### src/rtl/data_bus_master_pkg.sv
// Shared definitions for the data bus master: device decode, error data, FSM states.
package data_bus_master_pkg;

    localparam logic [3:0]  DEV_MEM  = 4'h0;
    localparam logic [3:0]  DEV_FP   = 4'h1;
    localparam logic [15:0] ERR_DATA = 16'hFFFF;

    typedef enum logic [1:0] {
        IDLE  = 2'd0,
        BUS   = 2'd1,
        RDLAT = 2'd2,
        RESP  = 2'd3
    } state_t;

    // Only the memory and floating-point devices exist on this bus.
    function automatic logic dev_ok(input logic [15:0] addr);
        return (addr[15:12] == DEV_MEM) || (addr[15:12] == DEV_FP);
    endfunction

endpackage

### src/rtl/data_bus_master_if.sv
// Bus-side signals between the data bus master and its slave.
interface data_bus_master_if;
    logic        ReadData;
    logic        WriteData;
    logic [15:0] DataAddr;
    logic [15:0] BusIn;
    logic [15:0] BusOut;
    logic        Waitreq;

    modport master (output ReadData, WriteData, DataAddr, BusIn, input BusOut, Waitreq);
    modport slave  (input ReadData, WriteData, DataAddr, BusIn, output BusOut, Waitreq);
endinterface

### src/rtl/data_bus_master_bus_watchdog.sv
// Counts busy cycles of the slave and flags when the allowed wait budget is used up.
module bus_watchdog #(
    parameter int TIMEOUT_CYCLES = 255
) (
    input  logic Clock,
    input  logic Reset,
    input  logic clear,
    input  logic count_en,
    output logic expired
);
    localparam logic [7:0] LIMIT = 8'(TIMEOUT_CYCLES);

    logic [7:0] count_q, count_d;

    always_comb begin
        count_d = count_q;
        if (clear)
            count_d = 8'd0;
        else if (count_en)
            count_d = count_q + 8'd1;
    end

    always_ff @(posedge Clock) begin
        if (Reset)
            count_q <= 8'd0;
        else
            count_q <= count_d;
    end

    assign expired = (count_q == LIMIT);
endmodule

### src/rtl/data_bus_master.sv
// Single-outstanding load/store master: decodes, drives the bus, waits out
// slave latency and returns load data (or an error marker) to writeback.
module data_bus_master
    import data_bus_master_pkg::*;
#(
    parameter int TIMEOUT_CYCLES = 255,
    parameter int RD_LAT         = 1
) (
    input  logic                  Clock,
    input  logic                  Reset,
    input  logic                  req_valid,
    input  logic                  req_write,
    input  logic [15:0]           req_addr,
    input  logic [15:0]           req_wdata,
    input  logic [2:0]            req_rd,
    output logic                  stall,
    data_bus_master_if.master     dbus,
    output logic                  wb_valid,
    output logic [15:0]           wb_data,
    output logic [2:0]            wb_rd,
    output logic                  bus_error
);
    localparam logic [1:0] LAT_INIT = (RD_LAT > 0) ? 2'(RD_LAT - 1) : 2'd0;

    state_t      state_q, state_d;
    logic [15:0] addr_q, addr_d;
    logic [15:0] wdata_q, wdata_d;
    logic        write_q, write_d;
    logic [2:0]  rd_q, rd_d;
    logic [15:0] rdata_q, rdata_d;
    logic [1:0]  lat_q, lat_d;
    logic        rd_stb_q, rd_stb_d;
    logic        wr_stb_q, wr_stb_d;
    logic        wb_valid_q, wb_valid_d;
    logic        err_q, err_d;
    logic        stall_q, stall_d;
    logic        wd_clear;
    logic        wd_expired;

    bus_watchdog #(.TIMEOUT_CYCLES(TIMEOUT_CYCLES)) u_watchdog (
        .Clock    (Clock),
        .Reset    (Reset),
        .clear    (wd_clear),
        .count_en ((state_q == BUS) && dbus.Waitreq),
        .expired  (wd_expired)
    );

    always_comb begin
        state_d    = state_q;
        addr_d     = addr_q;
        wdata_d    = wdata_q;
        write_d    = write_q;
        rd_d       = rd_q;
        rdata_d    = rdata_q;
        lat_d      = lat_q;
        rd_stb_d   = 1'b0;
        wr_stb_d   = 1'b0;
        wb_valid_d = 1'b0;
        err_d      = 1'b0;
        wd_clear   = 1'b0;
        case (state_q)
            IDLE: begin
                if (req_valid) begin
                    addr_d  = req_addr;
                    wdata_d = req_wdata;
                    write_d = req_write;
                    rd_d    = req_rd;
                    if (dev_ok(req_addr)) begin
                        state_d  = BUS;
                        wd_clear = 1'b1;
                        rd_stb_d = !req_write;
                        wr_stb_d = req_write;
                    end else begin
                        // Unmapped device: never touch the bus, report at once.
                        err_d   = 1'b1;
                        rdata_d = ERR_DATA;
                        if (!req_write) begin
                            state_d    = RESP;
                            wb_valid_d = 1'b1;
                        end
                    end
                end
            end
            BUS: begin
                if (!dbus.Waitreq) begin
                    if (write_q) begin
                        state_d = IDLE;
                    end else if (RD_LAT == 0) begin
                        rdata_d    = dbus.BusOut;
                        state_d    = RESP;
                        wb_valid_d = 1'b1;
                    end else begin
                        state_d = RDLAT;
                        lat_d   = LAT_INIT;
                    end
                end else if (wd_expired) begin
                    err_d   = 1'b1;
                    rdata_d = ERR_DATA;
                    if (write_q) begin
                        state_d = IDLE;
                    end else begin
                        state_d    = RESP;
                        wb_valid_d = 1'b1;
                    end
                end else begin
                    rd_stb_d = !write_q;
                    wr_stb_d = write_q;
                end
            end
            RDLAT: begin
                if (lat_q == 2'd0) begin
                    rdata_d    = dbus.BusOut;
                    state_d    = RESP;
                    wb_valid_d = 1'b1;
                end else begin
                    lat_d = lat_q - 2'd1;
                end
            end
            RESP:    state_d = IDLE;
            default: state_d = IDLE;
        endcase
        stall_d = (state_d != IDLE);
    end

    always_ff @(posedge Clock) begin
        if (Reset) begin
            state_q    <= IDLE;
            addr_q     <= 16'd0;
            wdata_q    <= 16'd0;
            write_q    <= 1'b0;
            rd_q       <= 3'd0;
            rdata_q    <= 16'd0;
            lat_q      <= 2'd0;
            rd_stb_q   <= 1'b0;
            wr_stb_q   <= 1'b0;
            wb_valid_q <= 1'b0;
            err_q      <= 1'b0;
            stall_q    <= 1'b0;
        end else begin
            state_q    <= state_d;
            addr_q     <= addr_d;
            wdata_q    <= wdata_d;
            write_q    <= write_d;
            rd_q       <= rd_d;
            rdata_q    <= rdata_d;
            lat_q      <= lat_d;
            rd_stb_q   <= rd_stb_d;
            wr_stb_q   <= wr_stb_d;
            wb_valid_q <= wb_valid_d;
            err_q      <= err_d;
            stall_q    <= stall_d;
        end
    end

    assign stall          = stall_q;
    assign dbus.ReadData  = rd_stb_q;
    assign dbus.WriteData = wr_stb_q;
    assign dbus.DataAddr  = addr_q;
    assign dbus.BusIn     = wdata_q;
    assign wb_valid       = wb_valid_q;
    assign wb_data        = rdata_q;
    assign wb_rd          = rd_q;
    assign bus_error      = err_q;
endmodule
### src/flat_wrapper.sv
// flat-port wrapper written by rule: the top's interface ports become plain ports
module data_bus_master_flat import data_bus_master_pkg::*;
#(
    parameter int TIMEOUT_CYCLES = 255,
    parameter int RD_LAT         = 1
)
  (Clock, Reset, req_valid, req_write, req_addr, req_wdata, req_rd, stall, wb_valid, wb_data, wb_rd, bus_error, dbus_ReadData, dbus_WriteData, dbus_DataAddr, dbus_BusIn, dbus_BusOut, dbus_Waitreq);
  data_bus_master_if dbus_i ();
  input  logic Clock;
  input  logic Reset;
  input  logic req_valid;
  input  logic req_write;
  input  logic [15:0] req_addr;
  input  logic [15:0] req_wdata;
  input  logic [2:0] req_rd;
  output logic stall;
  output logic wb_valid;
  output logic [15:0] wb_data;
  output logic [2:0] wb_rd;
  output logic bus_error;
  output wire logic [$bits(dbus_i.ReadData)-1:0] dbus_ReadData;
  output wire logic [$bits(dbus_i.WriteData)-1:0] dbus_WriteData;
  output wire logic [$bits(dbus_i.DataAddr)-1:0] dbus_DataAddr;
  output wire logic [$bits(dbus_i.BusIn)-1:0] dbus_BusIn;
  input wire logic [$bits(dbus_i.BusOut)-1:0] dbus_BusOut;
  input wire logic [$bits(dbus_i.Waitreq)-1:0] dbus_Waitreq;
  assign dbus_ReadData = dbus_i.ReadData;
  assign dbus_WriteData = dbus_i.WriteData;
  assign dbus_DataAddr = dbus_i.DataAddr;
  assign dbus_BusIn = dbus_i.BusIn;
  assign dbus_i.BusOut = dbus_BusOut;
  assign dbus_i.Waitreq = dbus_Waitreq;
  data_bus_master #(.TIMEOUT_CYCLES(TIMEOUT_CYCLES), .RD_LAT(RD_LAT)) u_core (.Clock(Clock), .Reset(Reset), .req_valid(req_valid), .req_write(req_write), .req_addr(req_addr), .req_wdata(req_wdata), .req_rd(req_rd), .stall(stall), .dbus(dbus_i), .wb_valid(wb_valid), .wb_data(wb_data), .wb_rd(wb_rd), .bus_error(bus_error));
endmodule
### config.mk
export PLATFORM = asap7
export DESIGN_NAME = data_bus_master_flat
export DESIGN_NICKNAME = d
export VERILOG_FILES = /design/src/rtl/data_bus_master_pkg.sv /design/src/rtl/data_bus_master_if.sv /design/src/rtl/data_bus_master_bus_watchdog.sv /design/src/rtl/data_bus_master.sv /design/src/flat_wrapper.sv
export SDC_FILE = /design/constraint.sdc
export NUM_CORES = 1
export LEC_CHECK = 0
export BUFFER_PORTS_ARGS = -buffer_cell BUFx4_ASAP7_75t_R
export CAP_MARGIN = 20
export CORE_UTILIZATION = 50
export CORNER = BC
export CTS_CLUSTER_DIAMETER = 20
export DETAILED_ROUTE_END_ITERATION = 12
export PLACE_DENSITY = 0.78
export SLEW_MARGIN = 40
export SYNTH_ARGS = -nofsm -noshare
export SYNTH_HDL_FRONTEND = slang
export SYNTH_SLANG_ARGS = --single-unit
export TNS_END_PERCENT = 5
### constraint.sdc
# times in ps, capacitances in fF
create_clock -name Clock -period 496 [get_ports Clock]
set_input_delay 49.6 -clock Clock [delete_from_list [all_inputs] [get_ports Clock]]
set_output_delay 49.6 -clock Clock [all_outputs]
set_load 2 [all_outputs]
==> results of run 1 <==
## power by group through the flow
stage / Clock, mW / Combinational (mW) / Sequential, mW
after CTS: 0.187 / 0.159 / 0.255
after global placement: 0 / 0.158 / 0.263
after global routing: 0.193 / 0.165 / 0.256
after detailed placement: 0 / 0.158 / 0.263
after floorplan: 0 / 0.102 / 0.260
final: 0.186 / 0.158 / 0.254
## sequential cells by signal, summed over array words and instances, names as in the netlist
name	cells
u_core.bus_error	1
u_core.dbus.BusIn	16
u_core.dbus.DataAddr	16
u_core.dbus.ReadData	1
u_core.dbus.WriteData	1
u_core.lat_q	2
u_core.stall	1
u_core.state_q	2
u_core.u_watchdog.count_q	8
u_core.wb_data	16
u_core.wb_rd	3
u_core.wb_valid	1
u_core.write_q	1
## stage by stage
| stage | worst slack (ps) | util | total power [mW] |
|---|---|---|---|
| 2_1_floorplan | 301 | - | 0.362 |
| 3_3_place_gp | 220 | 0.662 | 0.421 |
| 3_5_place_dp | 219 | 0.662 | 0.421 |
| 4_1_cts | 221 | 0.689 | 0.601 |
| 5_1_grt | 207 | 0.689 | 0.614 |
| 6_report | 219 | 0.689 | 0.598 |
## cell families (layout without fill, tap and decap cells)
| logic type | count (synthesis) | after routing |
|---|---|---|
| simple gates | 95 | 95 |
| buf+inv | 85 | 192 |
| compound gates | 72 | 72 |
| flops | 69 | 69 |
| xor+xnor | 2 | 2 |
## worst max-delay path: cells and delay by family (launching register included)
family	cells	cell delay, ps
AO/OA/AOI/OAI	1	49
buffers and inverters	2	117
flip-flops	1	65
AND/OR/NAND/NOR	2	35
## final cells by class
class,instances,area (sq um)
Clock buffer,15,2.19
Tap cell,66,1.92
Multi-Input combinational cell,169,17.5
Fill cell,431,25.3
Sequential cell,69,20.1
Timing Repair Buffer,112,11.4
Inverter,65,2.93
## worst paths after layout
path                            slack [ps]                            to  cells after the start                         start
worst max-delay path                   219   u_core.bus_error$_SDFF_PP0_                      5  u_core.state_q[0]$_SDFF_PP0_
worst min-delay path                    20       u_core.stall$_SDFF_PP0_                      2                         Reset
worst min register to register          40  u_core.lat_q[1]$_SDFFE_PP0P_                      1  u_core.lat_q[1]$_SDFFE_PP0P_
worst max register to register         219   u_core.bus_error$_SDFF_PP0_                      5  u_core.state_q[0]$_SDFF_PP0_
## cell usage in the layout, fill, tap and decap left out, types with 2 or more instances in the layout
cell type / netlist / layout
OAI21x1: 2 / 2
OR4x1: 2 / 2
OR2x2: 39 / 39
XOR2x2: 2 / 2
INVx1: 64 / 63
AND3x1: 9 / 9
NAND2x1: 7 / 7
OA211x2: 55 / 55
AO32x1: 2 / 2
BUFx24: 0 / 2
AOI21x1: 2 / 2
DFFHQNx1: 69 / 69
OR3x1: 23 / 23
BUFx12: 0 / 2
AND2x2: 3 / 3
BUFx2: 15 / 10
OR5x1: 2 / 2
BUFx4: 0 / 111
AO21x1: 4 / 4
NOR2x1: 8 / 8
## routing by layer
metal	part of all wire	wire length, microns
M2	0.37	325
M3	0.43	374
M4	0.13	114
M5	0.064	56
M6	0	0
M7	0	0
==> reports/qor.txt, run 1 <==
main combinational cell family by area after synthesis: compound AO/OA/AOI/OAI gates
Flop pwr share: 0.425
crit path DAT: 322 ps
layer with the highest usage: M2
Post-synth ARST share: 0
FMAX: 3.61 GHz
Final nets: 482
Min Hold Slack: 19.7 ps
die width: 11.2 microns
Finished Cell Area: 56.0 sq um
M4 Use GR: 0.0302
Total Routing Usage GR: 0.0860
global placement routability congestion: 0.507
XOR/XNOR share of the synthesized area: 0.00760
most frequent cell after synthesis: DFFHQNx1
Placed Area: 53.9 sq um
H-tree depth: 3
DRC: 0
Critical-path top delay cell: INVx1
Worst Hold Class: in -> reg
Int Power: 447 uW
RSZ-0062 raised after global routing: no
worst rel slew slack: 0.491
Setup TNS: 0 ps
vias in the first global route: 2962
sequential share of the synthesized area: 0.477
Root Buffer: BUFx2
worst setup path class: reg -> reg
Max Fanout on Critical Path: 40
Max VDD drop: 3070 uV
final hold violations: 0
Worst-path clk slew: 24 ps
Post-DRT Antenna Nets: 0
Compound-Gate Fraction of Synth Area: 0.204
Synth cell types: 29
P_leak: 35.5 nW
routed vias: 3185
Pre-antenna DRT Iters: 4
Adder-Cell Fraction of Synth Area: 0
Non-Filler Instances: 496
die area: 125 sq um
# hold bufs at CTS: 0
HPWL Detailed: 646 microns
Vias/cell: 6.42
clock buffer depth: 2
diode count: 0
CTS tree: done
Psw: 151 uW
Syn Inst Count: 323
simple-gate area share of the yosys netlist: 0.202
Worst Max-Slew Pin Slew: 163 ps
synth-to-layout area growth: 32.8%
post-synth top area cell: DFFHQNx1
IO Count: 112
Largest stage delay, worst path: 81 ps
Setup Skew: 3.38 ps
Yosys top cell area share: 0.477
Top FF cell, synth: DFFHQNx1
CP startpoint kind: flop
1st-iter DRT viols: 122
largest net degree at the start of global routing: 55
clock sink count: 69
Worst Setup End Kind: flop
CP cell instances: NAND3x1 -> BUFx3 -> INVx1 -> AO32x1 -> AND3x1
Num CTS Buffers: 9
syn nets: 379
fraction of layout instances using a drive strength above 1: 0.537
M2 usage: 0.202
grt M3 use: 0.150
Clock power frac: 0.311
ranking of synthesized cells by area: DFFHQNx1, OA211x2, OR2x2
final cycle utilization of the critical path: 0.558
Syn Area/Cell: 0.131 sq um
Logic pwr share: 0.264
PortBufs: 111
outcome: completed
Placed Instances: 481
clock latency at the later pin of the worst-skew pair: 46 ps
global-route wire length before repair: 1.38 mm
Initial Utilization: 0.519
CP required: 541 ps
pwr/cell area: 10700 nW/um^2
Slew Viols, Final: 0
post-CTS setup repair buffer count: 0
Setup Viol. Count Final: 0
Commonest cells post-synth: DFFHQNx1, INVx1, OA211x2
Post-CTS Resized: 0
flops & latches, synth: 69
routed length per instance: 1.75 microns
DRT Wirelength: 870 microns
Rows: 33
total gr overflow: 0
Core Area: 81.3 sq um
max-cap viol count: 0
switch share: 0.252
post-layout min period: 277 ps
post-synthesis cell area: 42.2 sq um
die height: 11.2 microns
yosys warns: 1
Note: power is estimated with default switching activity, not from simulation.
==> inputs of run 2 (changes only) <==
Clock period 496 ps to 260 ps, I/O delays scaled along.
==> run 2 against run 1 <==
Combinational power increased by 92%. Critical path depth increased by 1. Worst hold slack got worse by 15 ps. Die area unchanged. Non-clock buffer count increased by 5. Sequential share of layout area increased by 0.12 points. Count of clock-buffer cells in the layout decreased by 2. Final area decreased by 0.34%. Global-route usage increased by 0.11 points. Utilization decreased by 0.23 points. Maximum frequency increased by 29%. Worst setup slack got worse by 170 ps. Largest cell class unchanged.
==> reports/qor.txt, run 2 (same netlist as run 1, synthesis figures left out) <==
Core Area: 81.3 sq um
post-layout min period: 215 ps
routed vias: 3224
post-CTS setup repair buffer count: 0
r2r worst-path depth: 6
FMAX: 4.65 GHz
CP startpoint kind: flop
1st-iter DRT viols: 98
clock buffer depth: 2
M2 Wirelength: 351 microns
H-tree depth: 3
Worst Hold Class: in -> reg
Vias/cell: 6.44
IO Count: 112
Pwr Total: 1.06 mW
global-route wire length before repair: 1.39 mm
Logic pwr share: 0.286
WL M3: 378 microns
DRT Wirelength: 889 microns
Total Routing Usage GR: 0.0871
Clock power frac: 0.257
Psw: 292 uW
Worst R2R End: u_core.lat_q[1]$_SDFFE_PP0P_
final cycle utilization of the critical path: 0.826
worst setup path class: reg -> reg
total gr overflow: 0
switch share: 0.275
clock sink count: 69
Setup TNS: 0 ps
worst rel slew slack: 0.683
Worst Max-Slew Pin Slew: 102 ps
Rows: 33
pwr/cell area: 19000 nW/um^2
synth-to-layout area growth: 32.3%
vias in the first global route: 3065
R2R Setup Slk: 45 ps
Worst Setup End Kind: flop
diode count: 0
final hold violations: 0
PortBufs: 111
Pre-antenna DRT Iters: 3
Num CTS Buffers: 9
Int Power: 769 uW
routed length per instance: 1.77 microns
Final nets: 487
DRC: 0
Max Fanout on Critical Path: 18
HPWL Detailed: 657 microns
CTS tree: done
die area: 125 sq um
global placement routability congestion: 0.519
WHS Endpoint: u_core.write_q$_SDFFE_PP0P_
Flop pwr share: 0.457
hold path depth: 3
P_leak: 35.2 nW
outcome: completed
Max VDD drop: 5550 uV
die width: 11.2 microns
clock latency at the later pin of the worst-skew pair: 46 ps
die height: 11.2 microns
largest net degree at the start of global routing: 38
Post-DRT Antenna Nets: 0
Min Hold Slack: 4.65 ps
Root Buffer: BUFx2
max layer used: M5
Setup Skew: 3.89 ps
commonest cells after routing, fill and taps aside: BUFx4, DFFHQNx1, INVx1
Slew Viols, Final: 0
fraction of layout instances using a drive strength above 1: 0.540
hold path start: req_write
FF-to-FF Start: u_core.state_q[1]$_SDFF_PP0_
max-cap viol count: 0
commonest non-fill, non-tap cell in the layout: BUFx4
fin worst setup slack: 45.1 ps
Worst-path clk slew: 24 ps
Setup WS pre-CTS: 48.6 ps
CP required: 296 ps
Setup Viol. Count Final: 0
RSZ-0062 raised after global routing: no
Initial Utilization: 0.519
M4 wire len: 94 microns
crit path DAT: 251 ps
## run 2: power by group through the flow
| stage | registers, mW | logic (mW) | clock network, mW |
|---|---|---|---|
| 5_1_grt | 0.487 | 0.317 | 0.286 |
| 6_report | 0.485 | 0.304 | 0.273 |
| 3_3_place_gp | 0.501 | 0.302 | 0 |
| 4_1_cts | 0.485 | 0.306 | 0.274 |
| 2_1_floorplan | 0.495 | 0.195 | 0 |
| 3_5_place_dp | 0.501 | 0.304 | 0 |
## run 2: cell type report
class	instances	area, sq um
Clock inverter	2	0.146
Clock buffer	13	1.44
Multi-Input combinational cell	169	17.5
Tap cell	66	1.92
Fill cell	441	25.5
Inverter	65	2.92
Sequential cell	69	20.1
Timing Repair Buffer	117	11.8
## run 2: worst max-delay path by stage
stage | end | slack, ps | start | cells past startpoint
detailed placement | u_core.wb_data[12]$_SDFFE_PP0P_ | 49 | u_core.state_q[1]$_SDFF_PP0_ | 6
floorplan | u_core.wb_data[2]$_SDFFE_PP0P_ | 65 | u_core.state_q[1]$_SDFF_PP0_ | 8
finish | u_core.lat_q[1]$_SDFFE_PP0P_ | 45 | u_core.state_q[1]$_SDFF_PP0_ | 6
global route | u_core.lat_q[1]$_SDFFE_PP0P_ | 41 | u_core.state_q[1]$_SDFF_PP0_ | 6
global placement | u_core.wb_data[7]$_SDFFE_PP0P_ | 51 | u_core.state_q[1]$_SDFF_PP0_ | 6
CTS | u_core.lat_q[1]$_SDFFE_PP0P_ | 48 | u_core.state_q[1]$_SDFF_PP0_ | 6
## run 2: per-stage QoR
step	area, sq um	std cells	util
2_1_floorplan	42.2	323	-
6_report	55.9	501	0.687
3_5_place_dp	54.2	485	0.666
5_1_grt	55.9	501	0.687
3_3_place_gp	54.2	485	0.666
4_1_cts	55.9	501	0.687
## run 2: critical path, cell delays in order, from the launching register on
cell      delay (ps)
DFFHQNx1          69
INVx6             14
OA211x2           30
AO21x1            20
BUFx3             25
OA211x2           33
NOR3x1            10
## run 2: metal layers
metal  track usage  vias to the layer above
M6               0                        0
M5          0.0475                        0
M7               0                        -
M4          0.0276                       77
M2           0.200                     1654
M3           0.155                      207
M1               -                     1286
## run 2: timing repair
action                    in CTS  in global routing
gates resized for setup        0                  0
hold endpoints to repair       6                  0
hold buffers                   1                  0
==> inputs of run 3 (changes only) <==
Settings changed: ABC_AREA set to 1, PLACE_DENSITY 0.78 to 0.76.
Clock period 260 ps to 198 ps, I/O delays scaled along.
==> run 3 against run 2 <==
Worst setup slack worse by 39 ps. Count of clock-buffer cells in the layout grew 1. Total power increased by 60%. Via count up 20%. Maximum frequency rose by 12%. Critical path type unchanged. Critical endpoint is now u_core.stall$_SDFF_PP0_. Largest cell class is now multi-input combinational cells. Largest power group unchanged.
==> reports/qor.txt, run 3 <==
H-tree depth: 3
Worst setup startpoint: u_core.state_q[1]$_SDFF_PP0_
Worst Setup End Kind: flop
routed vias: 3866
clock latency at the later pin of the worst-skew pair: 46 ps
Syn Area/Cell: 0.122 sq um
Int Power: 1.23 mW
WL M3: 525 microns
fillers: 475
max layer used: M5
DRT Wirelength: 1.07 mm
Num CTS Buffers: 9
Post-DRT Antenna Nets: 0
most frequent cell after synthesis: INVx1
syn nets: 451
post-synth top area cell: DFFHQNx1
pwr/cell area: 25300 nW/um^2
Max Fanout on Critical Path: 18
CTS tree: done
Core Area: 95.0 sq um
crit path DAT: 224 ps
sequential share of the synthesized area: 0.418
Top FF cell, synth: DFFHQNx1
P_leak: 41.8 nW
die width: 11.8 microns
CP required: 230 ps
r2r worst-path depth: 8
post-layout min period: 192 ps
max-cap viol count: 0
Pre-antenna DRT Iters: 3
FF-to-FF Start: u_core.state_q[1]$_SDFF_PP0_
Setup Viol. Count Final: 0
Psw: 469 uW
Worst Max-Slew Pin Slew: 75.7 ps
DRC: 0
hold path start: req_addr[15]
ranking of synthesized cells by area: DFFHQNx1, OA21x2, INVx1
R2R Setup Slk: 6 ps
post-synthesis cell area: 48.1 sq um
commonest cells after routing, fill and taps aside: BUFx4, INVx1, OA21x2
Worst-path clk slew: 29 ps
synth-to-layout area growth: 40.3%
Placed Area: 60.6 sq um
1st-iter DRT viols: 65
die height: 11.8 microns
diode count: 0
Setup Skew: 3.97 ps
Vias/cell: 6.04
Placed Instances: 566
Root Buffer: BUFx2
Max VDD drop: 8830 uV
largest net degree at the start of global routing: 36
Finished Cell Area: 67.5 sq um
M4 wire len: 88 microns
commonest non-fill, non-tap cell in the layout: BUFx4
Slew Viols, Final: 0
Initial Utilization: 0.506
Synth cell types: 27
Min Hold Slack: 3.95 ps
Rows: 36
RSZ-0062 raised after global routing: no
clock sink count: 69
post-CTS setup repair buffer count: 0
switch share: 0.275
final cycle utilization of the critical path: 0.969
fraction of layout instances using a drive strength above 1: 0.512
final hold violations: 0
flops & latches, synth: 69
CP startpoint kind: flop
Non-Filler Instances: 640
FMAX: 5.21 GHz
global-route wire length before repair: 1.66 mm
Final nets: 620
Post-synth ARST share: 0
Syn Inst Count: 395
clock buffer depth: 2
M2 Wirelength: 379 microns
IO Count: 112
Logic pwr share: 0.310
Setup TNS: 0 ps
worst setup path class: reg -> reg
Flop pwr share: 0.377
routed length per instance: 1.67 microns
WHS Endpoint: u_core.dbus.DataAddr[15]$_SDFFE_PP0P_
Worst Hold Class: in -> reg
global placement routability congestion: 0.525
HPWL Detailed: 737 microns
Yosys top cell area share: 0.418
Commonest cells post-synth: INVx1, OA21x2, DFFHQNx1
Total Routing Usage GR: 0.0916
hold path depth: 3
die area: 139 sq um
yosys warns: 1
outcome: completed
vias in the first global route: 3751
total gr overflow: 0
PortBufs: 111
Clock power frac: 0.314
Worst R2R End: u_core.stall$_SDFF_PP0_
worst rel slew slack: 0.764
## run 3: cells by family (layout without fill, tap and decap cells)
group | Yosys count | after routing | share of synthesized area
XOR/XNOR | 1 | 1 | 0.00334
buffers and inverters | 116 | 289 | 0.130
AO/OA/AOI/OAI | 126 | 126 | 0.279
AND/OR/NAND/NOR | 83 | 83 | 0.169
flip-flops | 69 | 69 | 0.418
## run 3: metrics by stage
step / utilization / power [mW] / worst slack (ps)
floorplan: - / 1.00 / 13.1
global placement: 0.638 / 1.16 / 13.5
detailed placement: 0.638 / 1.16 / 10.7
CTS: 0.692 / 1.70 / 4.32
global route: 0.710 / 1.75 / 0.678
finish: 0.710 / 1.70 / 6.13
## run 3: worst max path at each step
stage | endpoint | slack, ps | cells after the start
after floorplan | u_core.wb_data[15]$_SDFFE_PP0P_ | 13 | 8
after global placement | u_core.stall$_SDFF_PP0_ | 13 | 8
after detailed placement | u_core.wb_data[3]$_SDFFE_PP0P_ | 11 | 7
after CTS | u_core.wb_data[0]$_SDFFE_PP0P_ | 4 | 7
after global routing | u_core.stall$_SDFF_PP0_ | 0.7 | 8
final | u_core.stall$_SDFF_PP0_ | 6 | 8
## run 3: power by group through the flow
stage | Combinational, mW | Sequential [mW] | Clock (mW)
after global placement | 0.497 | 0.661 | 0
after detailed placement | 0.501 | 0.662 | 0
after global routing | 0.550 | 0.645 | 0.554
after CTS | 0.518 | 0.642 | 0.537
after floorplan | 0.344 | 0.657 | 0
final | 0.528 | 0.642 | 0.535
## run 3: per-layer routing
metal | vias to the layer above | track usage
M4 | 81 | 0.0352
M6 | 0 | 0
M3 | 216 | 0.182
M2 | 1960 | 0.189
M7 | - | 0
M1 | 1609 | -
M5 | 0 | 0.0443
## run 3: final cells by class
type / count / area, sq um / share of cell area
Multi-Input combinational cell: 210 / 21.7 / 0.322
Clock inverter: 1 / 0.102 / 0.00151
Tap cell: 72 / 2.10 / 0.0311
Inverter: 92 / 4.17 / 0.0618
Timing Repair Buffer: 182 / 16.9 / 0.250
Clock buffer: 14 / 2.43 / 0.0361
Sequential cell: 69 / 20.1 / 0.298
## run 3: what timing repair did
| item | 4_1_cts | 5_1_grt |
|---|---|---|
| endpoints found under the hold margin | 37 | 23 |
| hold buffers | 36 | 23 |
| endpoints found under the setup margin | 0 | 11 |
| resized for setup | 0 | 2 |
## run 3: worst max-delay path, stage by stage, from the launching register on
cell	delay, ps
DFFHQNx1	44
BUFx3	24
INVx5	8
BUFx3	23
AND4x1	29
AOI21x1	11
NAND2x1	14
AOI21x1	12
AOI21x1	11
